$ cat src/rtl/npu_port_arbiter.sv
// ---------------------------------------------------------------------------
// npu_port_arbiter
//
// Shares the single NPU memory port between NumReq requesters (for example
// the CPU-side bus interface and a DMA engine). At most one access is granted
// per cycle using round-robin priority. A granted requester can hold the port
// across several accesses with a burst lock. Read data comes back from the NPU
// one cycle after the access and is flagged to the requester that issued it.
//
// Ports:
//   clk_i        clock, rising edge
//   rst_i        asynchronous active-high reset
//   req_i        per-requester access request, held until granted
//   lock_i       per-requester burst lock, sampled when that requester wins
//   wen_i        per-requester write enable (1 = write, 0 = read)
//   addr_i       packed addresses, requester k at [k*DWidth +: DWidth]
//   wdata_i      packed write data, same slicing as addr_i
//   gnt_o        one-hot grant (combinational); access accepted this cycle
//   rvalid_o     one-hot read-data-valid, one cycle after a read grant
//   rdata_o      read data, straight from npu_rdata_i
//   npu_cen_o    NPU chip enable
//   npu_wen_o    NPU write enable
//   npu_addr_o   NPU address
//   npu_wdata_o  NPU write data
//   npu_rdata_i  NPU read data, valid one cycle after a read access
// ---------------------------------------------------------------------------
module npu_port_arbiter #(
    parameter  int DWidth = 32,
    parameter  int NumReq = 2,
    localparam int IdxW   = $clog2(NumReq)
) (
    input  logic                     clk_i,
    input  logic                     rst_i,
    input  logic [NumReq-1:0]        req_i,
    input  logic [NumReq-1:0]        lock_i,
    input  logic [NumReq-1:0]        wen_i,
    input  logic [NumReq*DWidth-1:0] addr_i,
    input  logic [NumReq*DWidth-1:0] wdata_i,
    output logic [NumReq-1:0]        gnt_o,
    output logic [NumReq-1:0]        rvalid_o,
    output logic [DWidth-1:0]        rdata_o,
    output logic                     npu_cen_o,
    output logic                     npu_wen_o,
    output logic [DWidth-1:0]        npu_addr_o,
    output logic [DWidth-1:0]        npu_wdata_o,
    input  logic [DWidth-1:0]        npu_rdata_i
);

    logic [IdxW-1:0] ptr_q;
    logic            lock_q;
    logic [IdxW-1:0] owner_q;
    logic            rd_pend_q;
    logic [IdxW-1:0] rd_idx_q;

    logic            grant_valid;
    logic [IdxW-1:0] win_idx;

    // Adds an offset to a requester index and wraps it back into 0..NumReq-1.
    // Offsets never exceed NumReq-1, so a single subtraction is enough even
    // when NumReq is not a power of two.
    function automatic logic [IdxW-1:0] wrap_add(input logic [IdxW-1:0] base,
                                                 input int off);
        int sum;
        sum = int'(base) + off;
        if (sum >= NumReq) begin
            sum = sum - NumReq;
        end
        return IdxW'(sum);
    endfunction

    // Winner selection. A live burst lock pins the port to its owner; if the
    // owner has let go of its request the lock is ignored and the normal
    // round-robin scan runs. The scan walks from the highest offset down so
    // that the requester closest to ptr_q is the last, and winning, match.
    // Reset forces the grant off so nothing leaks onto the NPU port.
    always_comb begin
        grant_valid = 1'b0;
        win_idx     = '0;
        if (lock_q && req_i[owner_q]) begin
            grant_valid = 1'b1;
            win_idx     = owner_q;
        end else begin
            for (int i = NumReq - 1; i >= 0; i--) begin
                if (req_i[wrap_add(ptr_q, i)]) begin
                    grant_valid = 1'b1;
                    win_idx     = wrap_add(ptr_q, i);
                end
            end
        end
        if (rst_i) begin
            grant_valid = 1'b0;
        end
    end

    // Drive the NPU port and the grant vector from the winner. Everything is
    // held at zero when there is no grant so an idle port is clean.
    always_comb begin
        gnt_o       = '0;
        npu_cen_o   = 1'b0;
        npu_wen_o   = 1'b0;
        npu_addr_o  = '0;
        npu_wdata_o = '0;
        if (grant_valid) begin
            gnt_o[win_idx] = 1'b1;
            npu_cen_o      = 1'b1;
            npu_wen_o      = wen_i[win_idx];
            npu_addr_o     = addr_i[int'(win_idx)*DWidth +: DWidth];
            npu_wdata_o    = wdata_i[int'(win_idx)*DWidth +: DWidth];
        end
    end

    // Arbitration state. On a grant the priority pointer moves past the
    // winner, the lock is re-sampled from the winner, and a read is recorded
    // so its data can be flagged next cycle. On an idle cycle any read in
    // flight retires, and a lock whose owner has stopped requesting is
    // released. Reset drops a read in flight so it never produces rvalid.
    always_ff @(posedge clk_i or posedge rst_i) begin
        if (rst_i) begin
            ptr_q     <= '0;
            lock_q    <= 1'b0;
            owner_q   <= '0;
            rd_pend_q <= 1'b0;
            rd_idx_q  <= '0;
        end else if (grant_valid) begin
            ptr_q     <= wrap_add(win_idx, 1);
            lock_q    <= lock_i[win_idx];
            owner_q   <= win_idx;
            rd_pend_q <= ~wen_i[win_idx];
            rd_idx_q  <= win_idx;
        end else begin
            rd_pend_q <= 1'b0;
            if (!req_i[owner_q]) begin
                lock_q <= 1'b0;
            end
        end
    end

    // Read return. The valid bit is steered to the requester that issued the
    // read; the data itself is passed through untouched for every requester.
    always_comb begin
        rvalid_o           = '0;
        rvalid_o[rd_idx_q] = rd_pend_q;
        rdata_o            = npu_rdata_i;
    end

endmodule
$ cat config.mk
export PLATFORM = asap7
export DESIGN_NAME = npu_port_arbiter
export DESIGN_NICKNAME = d
export VERILOG_FILES = /design/src/rtl/npu_port_arbiter.sv
export SDC_FILE = /design/constraint.sdc
export NUM_CORES = 1
export LEC_CHECK = 0
export BUFFER_PORTS_ARGS = -buffer_cell BUFx2_ASAP7_75t_R
export CAP_MARGIN = 20
export CORE_MARGIN = 1
export CORE_UTILIZATION = 27
export CORNER = TC
export CTS_CLUSTER_SIZE = 20
export DETAILED_ROUTE_END_ITERATION = 7
export GPL_ROUTABILITY_DRIVEN = 0
export PLACE_DENSITY = 0.93
export REMOVE_ABC_BUFFERS = 1
export SYNTH_ARGS = -nofsm -noshare
export SYNTH_HDL_FRONTEND = slang
export SYNTH_SLANG_ARGS = --single-unit
$ cat constraint.sdc
# times in ps, capacitances in fF
create_clock -name clk_i -period 330 [get_ports clk_i]
set_input_delay 49.5 -clock clk_i [delete_from_list [all_inputs] [get_ports clk_i]]
set_output_delay 49.5 -clock clk_i [all_outputs]
set_load 1 [all_outputs]
# Word level (Yosys, flattened, before mapping)
# Index checks and enable logic that the tools add are counted.
dict set report word_totals {
  ff_bits 4
  in_bits 168
}
dict set report op_classes {
  n_addsub 5
  magnitude_cmp 9
  n_eq_ne 1
  n_shift 2
  mux 34
  bitwise_logic 2
  n_reduce_logical 3
}
# op n
set ops {}
lappend ops {{indexed part select 64 x 7 -> 32 bit} 2}
lappend ops {{two-way mux 32 bit} 2}
lappend ops {{two-way mux 1 bit} 29}
lappend ops {{< comparator 1 x 2 -> 1 bit, second input constant} 4}
lappend ops {{adder 1 x 1 -> 2 bit, second input constant} 2}
lappend ops {{greater-or-equal comparator 2 bit, second input constant} 2}
lappend ops {{logical AND 1 bit} 3}
lappend ops {{subtractor 1 bit, second input constant} 3}
lappend ops {{AND 2 bit} 1}
lappend ops {{demux 1 bit (select 1 bit)} 2}
lappend ops {{greater-or-equal comparator 1 bit, second input constant} 2}
lappend ops {{greater-or-equal comparator 1 x 2 -> 1 bit, second input constant} 1}
lappend ops {{two-way mux 2 bit} 1}
lappend ops {{inequality test 2 bit, second input constant} 1}
lappend ops {{NOT 1 bit} 1}

# Depth between registers and ports, before layout
# Gate-level depths: netlist of run 1.
dict set report logic_depth {
  ltp_word 14
  ltp_mapped 7
  depth_no_buf 5
}

# Least setup slack after synthesis of run 1
# Ideal clock, no wire load.
dict set report synth_path {
  path_kind {flip-flop to output port}
  start {register ptr_q}
  end {output port npu_addr_o[11]}
  t_arrival_ps 220.6
  setup_slack_ps 59.9
  stages_incl_launch_ff 7
  n_path_buf 2
  cell_sequence {DFFASRHQNx1 AND2x2 AO21x1 OA211x2 BUFx3 BUFx3 AO22x2}
}
dict set report synth_via {
  elab_chain_len 11
}
# element line_no
set synth_rtl {}
lappend synth_rtl {{start, declared} 49} ;# logic [IdxW-1:0] ptr_q;
lappend synth_rtl {{start signal, assigned} 125} ;# ptr_q <= wrap_add(win_idx, 1);
lappend synth_rtl {{adder 1 x 1 -> 2 bit} 64} ;# sum = int'(base) + off;
lappend synth_rtl {{greater-or-equal comparator 2 bit or subtractor 1 bit (tied branches)} {65, 66}}
lappend synth_rtl {{two-way mux 1 bit} 65} ;# if (sum >= NumReq) begin
lappend synth_rtl {{two-way mux 1 bit} 79} ;# if (lock_q && req_i[owner_q]) begin
lappend synth_rtl {{two-way mux 1 bit (not written as such) (2 in series)} 84} ;# if (req_i[wrap_add(ptr_q, i)]) begin
lappend synth_rtl {{two-way mux 1 bit (2 in series)} 84}
lappend synth_rtl {{two-way mux 1 bit} 79}
lappend synth_rtl {{indexed part select 64 x 7 -> 32 bit or two-way mux 1 bit (tied branches)} {107, 90}}
lappend synth_rtl {{two-way mux 32 bit *} 103} ;# if (grant_valid) begin
lappend synth_rtl {{end, declared} 44} ;# output logic [DWidth-1:0] npu_addr_o,
# Mark *: on every way between the ends. The rest lies on a longest branch, timed or not. The select of a mux whose other input is x is not followed.

# Final worst setup path of run 1
dict set report layout_path {
  start {register lock_q}
  end {output port npu_addr_o[30]}
}
dict set report layout_via {
  elab_chain_len 4
}
# element line_no
set layout_rtl {}
lappend layout_rtl {{start, declared} 50} ;# logic lock_q;
lappend layout_rtl {{start signal, assigned} 126} ;# lock_q <= lock_i[win_idx];
lappend layout_rtl {{logical AND 1 bit *} 79}
lappend layout_rtl {{two-way mux 1 bit} 79}
lappend layout_rtl {{indexed part select 64 x 7 -> 32 bit or two-way mux 1 bit (tied branches)} {107, 90}}
lappend layout_rtl {{two-way mux 32 bit *} 103}
# Mark *: on every way between the ends. The rest lies on a longest branch, timed or not.

==> metrics.log, run 1 <==
INFO  metric number_of_rows_in_the_core_area = 28
INFO  metric arrival_time_of_the_worst_setup_path = roughly 280 ps
INFO  metric number_of_buffers_created_by_cts = 3
INFO  metric vdd_ir_drop_max = just under 0.0009 V
INFO  metric drt-pass1-iter-count = 5
INFO  metric root_buffer = BUFx2_ASAP7_75t_R
INFO  metric clkSlewWorstSetupHoldPaths = 10 ps
INFO  metric cts_hold_repair.buffers = 0
INFO  metric rsz_0062_raised_after_global_routing = true
INFO  metric grt_pass1_vias = 2200
INFO  metric yosys-top-cells-area = AO22x2_ASAP7_75t_R (52%), BUFx2_ASAP7_75t_R (16%), DFFASRHQNx1_ASAP7_75t_R (9.1%)
INFO  metric post_drt_wl_per_cell = 2.70 um
INFO  metric number_of_distinct_standard_cells_referenced_by_the_synthesized_netlist = 22
INFO  metric hold_viol_final = 0
INFO  metric number_of_instances_in_the_synthesized_netlist = ~140
INFO  metric finish.utilization = 0.537
INFO  metric synth_largest_area_cell = AO22x2_ASAP7_75t_R
INFO  metric core_area = 59.2 sq um
INFO  metric yosysWarningCount = 1
INFO  metric path_buf_inv = 2
INFO  metric fin_crit = approximately 330 ps
INFO  metric max_freq = between 3 and 4 GHz
INFO  metric totalWireLength = 986 um
INFO  metric fraction_of_final_layout_cells_sized_beyond_drive_strength_1 = 0.903
INFO  metric finalSetupViolCount = 0
INFO  metric layout_commonest_cell = BUFx2_ASAP7_75t_R
INFO  metric worst_slew_pin_tran = between 40 and 50 ps
INFO  metric tritoncts = built
INFO  metric path_cells = AND2x2 -> AO21x1 -> AO21x2 -> NOR2x2 -> BUFx16f -> AO22x1 -> BUFx2
INFO  metric synth_area_per_cell = between 0.1 and 0.15 sq um
INFO  metric outcome = finished clean
INFO  metric die_y = around 9.9 um
INFO  metric crit_path_max_fanout = 34
INFO  metric synth.yosys.seq_area_share = 0.0910
INFO  metric final_cell_area = 31.8 sq um
INFO  metric die-width = around 10 um
INFO  metric tritoncts_num_sinks = 4
INFO  metric area_growth_from_synthesis_to_layout = 90.7%
INFO  metric port_buffers = between 200 and 250
INFO  metric antenna_left = 0
INFO  metric gr-usage-all-layers = 0.113
INFO  metric netlist.area_leader.share = 0.516
INFO  metric antennaDiodeCount = 0
INFO  metric timing_worst_setup_path_type = reg -> out
INFO  metric p_leak = 0.0312 uW
INFO  metric maximum_number_of_pins_on_one_net_before_global_route_repair = 67
INFO  metric synthesis.area = roughly 17 sq um
INFO  metric first_pass_grt_wire_length = ~1300 um
INFO  metric cpLargestDelayFamily = compound AO/OA/AOI/OAI gates
INFO  metric insertion_delay = between 30 and 40 ps
INFO  metric worstPathRequired = approximately 280 ps
INFO  metric clock_tree.htree_level_count = 1
INFO  metric globalRouteOverflowTotal = 0
INFO  metric drt_drc_violations_left = 0
INFO  metric max_cap_violations = 0
INFO  metric worst_setup_path_start_kind = flip-flop
INFO  metric place.detailed.hpwl = roughly 860 um
INFO  metric power-per-cell-area = between 4000 and 5000 nW/um^2
INFO  metric num-nets-final = 479
INFO  metric cts-root-to-sink-buffers = 2
INFO  metric worstSetupEndpointType = output port
INFO  metric dr_total_vias = 2338
INFO  metric timing.final.max_slew_violations = 0
INFO  metric detailedPlace.worstSlack = 25.1 ps
INFO  metric critical-path-max-stage-delay = about 60 ps
INFO  metric hold_path_class = in -> async
INFO  metric most-common-layout-cells = BUFx2_ASAP7_75t_R (159), AO22x2_ASAP7_75t_R (59), BUFx3_ASAP7_75t_R (50), INVx1_ASAP7_75t_R (5), AO22x1_ASAP7_75t_R (5)
INFO  metric die_area = a little under 100 sq um
INFO  metric detailed_place.area = ~30 sq um
INFO  metric max_slew_margin = 0.862
INFO  metric power.total = around 140 uW
INFO  metric whs = approximately 23 ps
INFO  metric timing.final.ws_setup = about 3.9 ps
INFO  metric finalClockSkew = ~1.4 ps
INFO  metric top_level_ports = 270
INFO  metric slowest_stage = DFFASRHQNx1_ASAP7_75t_R
INFO  metric min_period_over_period = 0.988
INFO  metric vias_per_cell = around 6.4
INFO  metric final.fill_count = 305
INFO  metric floorplan.initialDensity = 0.282
INFO  metric postSynthRegisterBits = 4
INFO  metric initialDrtViolationCount = 49
==> routing by layer <==
metal	vias up	GRT usage	routed length [um]
M1	842	-	-
M2	1031	0.161	232
M3	277	0.138	278
M4	158	0.138	246
M5	24	0.124	192
M6	6	0.0461	35
M7	-	0	0
==> state kept, by name, indices dropped and copies added (netlist names) <==
signal / cells
rd_pend_q: 1
owner_q: 1
lock_q: 1
ptr_q: 1
==> worst paths after layout <==
path	start	slack, ps	cells past startpoint	to
min in group clk_i	lock_i[1]	36	2	lock_q$_DFFE_PP0P_
worst max register to register	lock_q$_DFFE_PP0P_	86	6	lock_q$_DFFE_PP0P_
max in group asynchronous	rst_i	290	2	rd_pend_q$_DFF_PP0_
worst min-delay path	rst_i	23	2	lock_q$_DFFE_PP0P_
worst max-delay path	lock_q$_DFFE_PP0P_	4	7	npu_addr_o[30]
worst min register to register	ptr_q$_DFFE_PP0P_	71	2	ptr_q$_DFFE_PP0P_
==> where the power goes <==
| part | internal (uW) | switching, uW |
|---|---|---|
| clock | 9.13 | 5.84 |
| sequential | 13.4 | 1.47 |
| combinational | 69.7 | 38.4 |
| total | 92.3 | 45.7 |
==> Yosys cell counts <==
cell type                count
AND2x2_ASAP7_75t_R           2
AND3x1_ASAP7_75t_R           1
AO21x1_ASAP7_75t_R           4
AO21x2_ASAP7_75t_R           1
AO22x1_ASAP7_75t_R           5
AO22x2_ASAP7_75t_R          59
AO32x1_ASAP7_75t_R           1
AOI21x1_ASAP7_75t_R          2
BUFx12f_ASAP7_75t_R          1
BUFx2_ASAP7_75t_R           37
BUFx3_ASAP7_75t_R            6
BUFx6f_ASAP7_75t_R           2
DFFASRHQNx1_ASAP7_75t_R      4
INVx1_ASAP7_75t_R            5
INVx2_ASAP7_75t_R            1
NAND2x1_ASAP7_75t_R          1
NOR2x1_ASAP7_75t_R           2
NOR2x2_ASAP7_75t_R           1
OA211x2_ASAP7_75t_R          1
OAI21x1_ASAP7_75t_R          1
OR2x2_ASAP7_75t_R            1
TIEHIx1_ASAP7_75t_R          1
==> per-stage QoR <==
stage	std cells	setup TNS [ps]
3_5_place_dp	359	0
3_3_place_gp	359	0
6_report	365	0
5_1_grt	365	-91.8
4_1_cts	364	0
2_1_floorplan	96	0
==> timing repair <==
action	4_1_cts	5_1_grt
gates cloned	1	1
setup endpoints to repair	64	64
resized for setup	7	52
pin swaps	0	35
setup buffers	1	0
hold endpoints to repair	0	0
==> final cells by class <==
| class | instances | area, sq um | area share |
|---|---|---|---|
| Clock buffer | 3 | 0.219 | 0.00688 |
| Inverter | 6 | 0.277 | 0.00872 |
| Multi-Input combinational cell | 82 | 11.1 | 0.348 |
| Sequential cell | 4 | 1.52 | 0.0477 |
| Tap cell | 56 | 1.63 | 0.0514 |
| Tie cell | 4 | 0.175 | 0.00550 |
| Timing Repair Buffer | 210 | 16.9 | 0.532 |
==> cells by family after synthesis <==
logic type,count (synthesis),share of synthesized area
compound gates,74,0.618
buf+inv,52,0.243
simple gates,8,0.0455
flops,4,0.0910
other cells,1,0.00262
Power figures use the tool's default switching activity.
==> run 2, diff against run 1 <==
- MAX_ROUTING_LAYER: unset -> M5
- PLACE_DENSITY: 0.93 -> 0.83
- SETUP_SLACK_MARGIN: unset -> 50.0
==> run 2 against run 1 <==
Effect of this change:
- die area is the same
- non-clock buffer count up 12
- largest power group unchanged
- first-iteration DRC count decreased by 6.1%
- global-route usage grew 1.9 points
- core utilization rose by 3.7 points
- worst hold slack improved by 1.1 ps
- critical path type unchanged
- routed wire length is 8.8% lower
- final cell count rose by 3.3%
- power grew 8.6%
- clock-buffer cell count stayed put
==> metrics.log, run 2 (synthesized netlist as in run 1, its figures left out) <==
INFO  metric outcome = finished clean
INFO  metric path_buf_inv = 2 (unchanged)
INFO  metric max_cap_violations = 0 (unchanged)
INFO  metric number_of_buffers_created_by_cts = 3 (unchanged)
INFO  metric max_freq = 3.07 GHz (+0.14%)
INFO  metric power-per-cell-area = 4420 nW/um^2 (+1.6%)
INFO  metric min_period_over_period = 0.987 (-0.00141)
INFO  metric dr_total_vias = 2407 (+3.0%)
INFO  metric final.fill_count = 324 (+6.2%)
INFO  metric clkSlewWorstSetupHoldPaths = 9 ps (about the same)
INFO  metric layout_commonest_cell = BUFx2_ASAP7_75t_R
INFO  metric die_y = 9.86 um (unchanged)
INFO  metric num-nets-final = 491 (+2.5%)
INFO  metric p_leak = 0.0359 uW (+15%)
INFO  metric initialDrtViolationCount = 46 (-6.1%)
INFO  metric core_area = 59.2 sq um (unchanged)
INFO  metric most-common-layout-cells = BUFx2_ASAP7_75t_R (141), BUFx3_ASAP7_75t_R (70), AO22x2_ASAP7_75t_R (63), BUFx6f_ASAP7_75t_R (7), BUFx12f_ASAP7_75t_R (7)
INFO  metric drt-pass1-iter-count = 2 (-3)
INFO  metric cts-root-to-sink-buffers = 2 (unchanged)
INFO  metric antenna_left = 0 (unchanged)
INFO  metric post_drt_wl_per_cell = 2.38 um (-12%)
INFO  metric port_buffers = 205 (unchanged)
INFO  metric die_area = 97.1 sq um (unchanged)
INFO  metric insertion_delay = 34 ps (about the same)
INFO  metric vias_per_cell = 6.38 (-0.33%)
INFO  metric globalRouteOverflowTotal = 0 (unchanged)
INFO  metric top_level_ports = 270 (unchanged)
INFO  metric tritoncts_num_sinks = 4 (unchanged)
INFO  metric detailedPlace.worstSlack = 31.7 ps (+6.61 ps)
INFO  metric timing.final.ws_setup = 4.36 ps (+0.466 ps)
INFO  metric number_of_rows_in_the_core_area = 28 (unchanged)
INFO  metric vdd_ir_drop_max = 0.000948 V (+7.1%)
INFO  metric rsz_0062_raised_after_global_routing = true
INFO  metric finish.utilization = 0.574 (+0.0369)
INFO  metric drt_drc_violations_left = 0 (unchanged)
INFO  metric timing.final.max_slew_violations = 0 (unchanged)
INFO  metric worstSetupEndpointType = output port
INFO  metric critical-path-max-stage-delay = 58 ps (about the same)
INFO  metric root_buffer = BUFx2_ASAP7_75t_R
INFO  metric grt_pass1_vias = 2343 (+6.5%)
INFO  metric die-width = 9.86 um (unchanged)
INFO  metric area_growth_from_synthesis_to_layout = 104%
INFO  metric hold_path_class = in -> async
INFO  metric totalWireLength = 899 um (-8.8%)
INFO  metric max_slew_margin = 0.864 (+0.00210)
INFO  metric timing_worst_setup_path_type = reg -> out
INFO  metric arrival_time_of_the_worst_setup_path = 276 ps (about the same)
INFO  metric maximum_number_of_pins_on_one_net_before_global_route_repair = 37 (-45%)
INFO  metric worst_setup_path_start_kind = flip-flop
INFO  metric floorplan.initialDensity = 0.282 (unchanged)
INFO  metric path_cells = AND2x2 -> AO21x1 -> OA211x2 -> BUFx12f -> AO22x2 -> BUFx3
INFO  metric finalSetupViolCount = 0 (unchanged)
INFO  metric gr-usage-all-layers = 0.132 (+0.0189)
INFO  metric fraction_of_final_layout_cells_sized_beyond_drive_strength_1 = 0.919 (+0.0161)
INFO  metric worstPathRequired = 281 ps (about the same)
INFO  metric fin_crit = 326 ps (-0.466 ps)
INFO  metric slowest_stage = DFFASRHQNx1_ASAP7_75t_R
INFO  metric finalClockSkew = 1.09 ps (-0.267 ps)
INFO  metric first_pass_grt_wire_length = 1230 um (-7.6%)
INFO  metric crit_path_max_fanout = 32 (-5.9%)
INFO  metric tritoncts = built
INFO  metric clock_tree.htree_level_count = 1 (unchanged)
INFO  metric worst_slew_pin_tran = 43.6 ps (-0.671 ps)
INFO  metric hold_viol_final = 0 (unchanged)
INFO  metric cpLargestDelayFamily = compound AO/OA/AOI/OAI gates
INFO  metric antennaDiodeCount = 0 (unchanged)
INFO  metric place.detailed.hpwl = 752 um (-12%)
run 2: through the flow:
step | hold slack, ps | instances | power, uW | instance area, sq um | TNS (ps)
finish | 24.2 | 377 | 150 | 34.0 | 0
global route | 23.6 | 377 | 156 | 34.0 | -31.4
CTS | 24.1 | 371 | 136 | 31.8 | 0
detailed placement | 58.5 | 361 | 112 | 30.1 | 0
global placement | 56.5 | 361 | 111 | 30.1 | 0
floorplan | 34.6 | 96 | 56.7 | 13.0 | 0
run 2: worst paths after layout:
path / startpoint / endpoint / slack [ps] / cells after the start
max: ptr_q$_DFFE_PP0P_ / npu_wdata_o[1] / 4 / 6
min: rst_i / ptr_q$_DFFE_PP0P_ / 24 / 2
max reg2reg: ptr_q$_DFFE_PP0P_ / lock_q$_DFFE_PP0P_ / 74 / 7
min reg2reg: owner_q$_DFFE_PP0P_ / owner_q$_DFFE_PP0P_ / 89 / 2
max in group asynchronous: rst_i / owner_q$_DFFE_PP0P_ / 289 / 2
min in group clk_i: lock_i[1] / lock_q$_DFFE_PP0P_ / 37 / 2
run 2: power by group:
group          internal, uW  switching [uW]
sequential             13.4            1.33
combinational          79.7            40.8
clock                  9.12            5.50
run 2: timing repair:
action	CTS	global route
setup buffers	6	3
cloned	1	3
pin swaps	1	20
hold buffers	0	0
gates resized for setup	20	81
setup endpoints to repair	67	67
run 2: layer usage:
layer | GRT usage | routed length [um] | vias to the layer above
M1 | - | - | 866
M2 | 0.201 | 300 | 1100
M3 | 0.148 | 295 | 281
M4 | 0.101 | 187 | 160
M5 | 0.0642 | 115 | 0
M6 | - | 0 | 0
M7 | - | 0 | -
run 2: layout make-up:
type	instances	area, sq um	area share
flip-flops and latches	4	1.52	0.0446
well taps	56	1.63	0.0481
repair buffers	222	19.0	0.561
tie cells	4	0.175	0.00515
clock buffers	3	0.219	0.00644
inverters	6	0.277	0.00815
multi-input cells	82	11.1	0.327
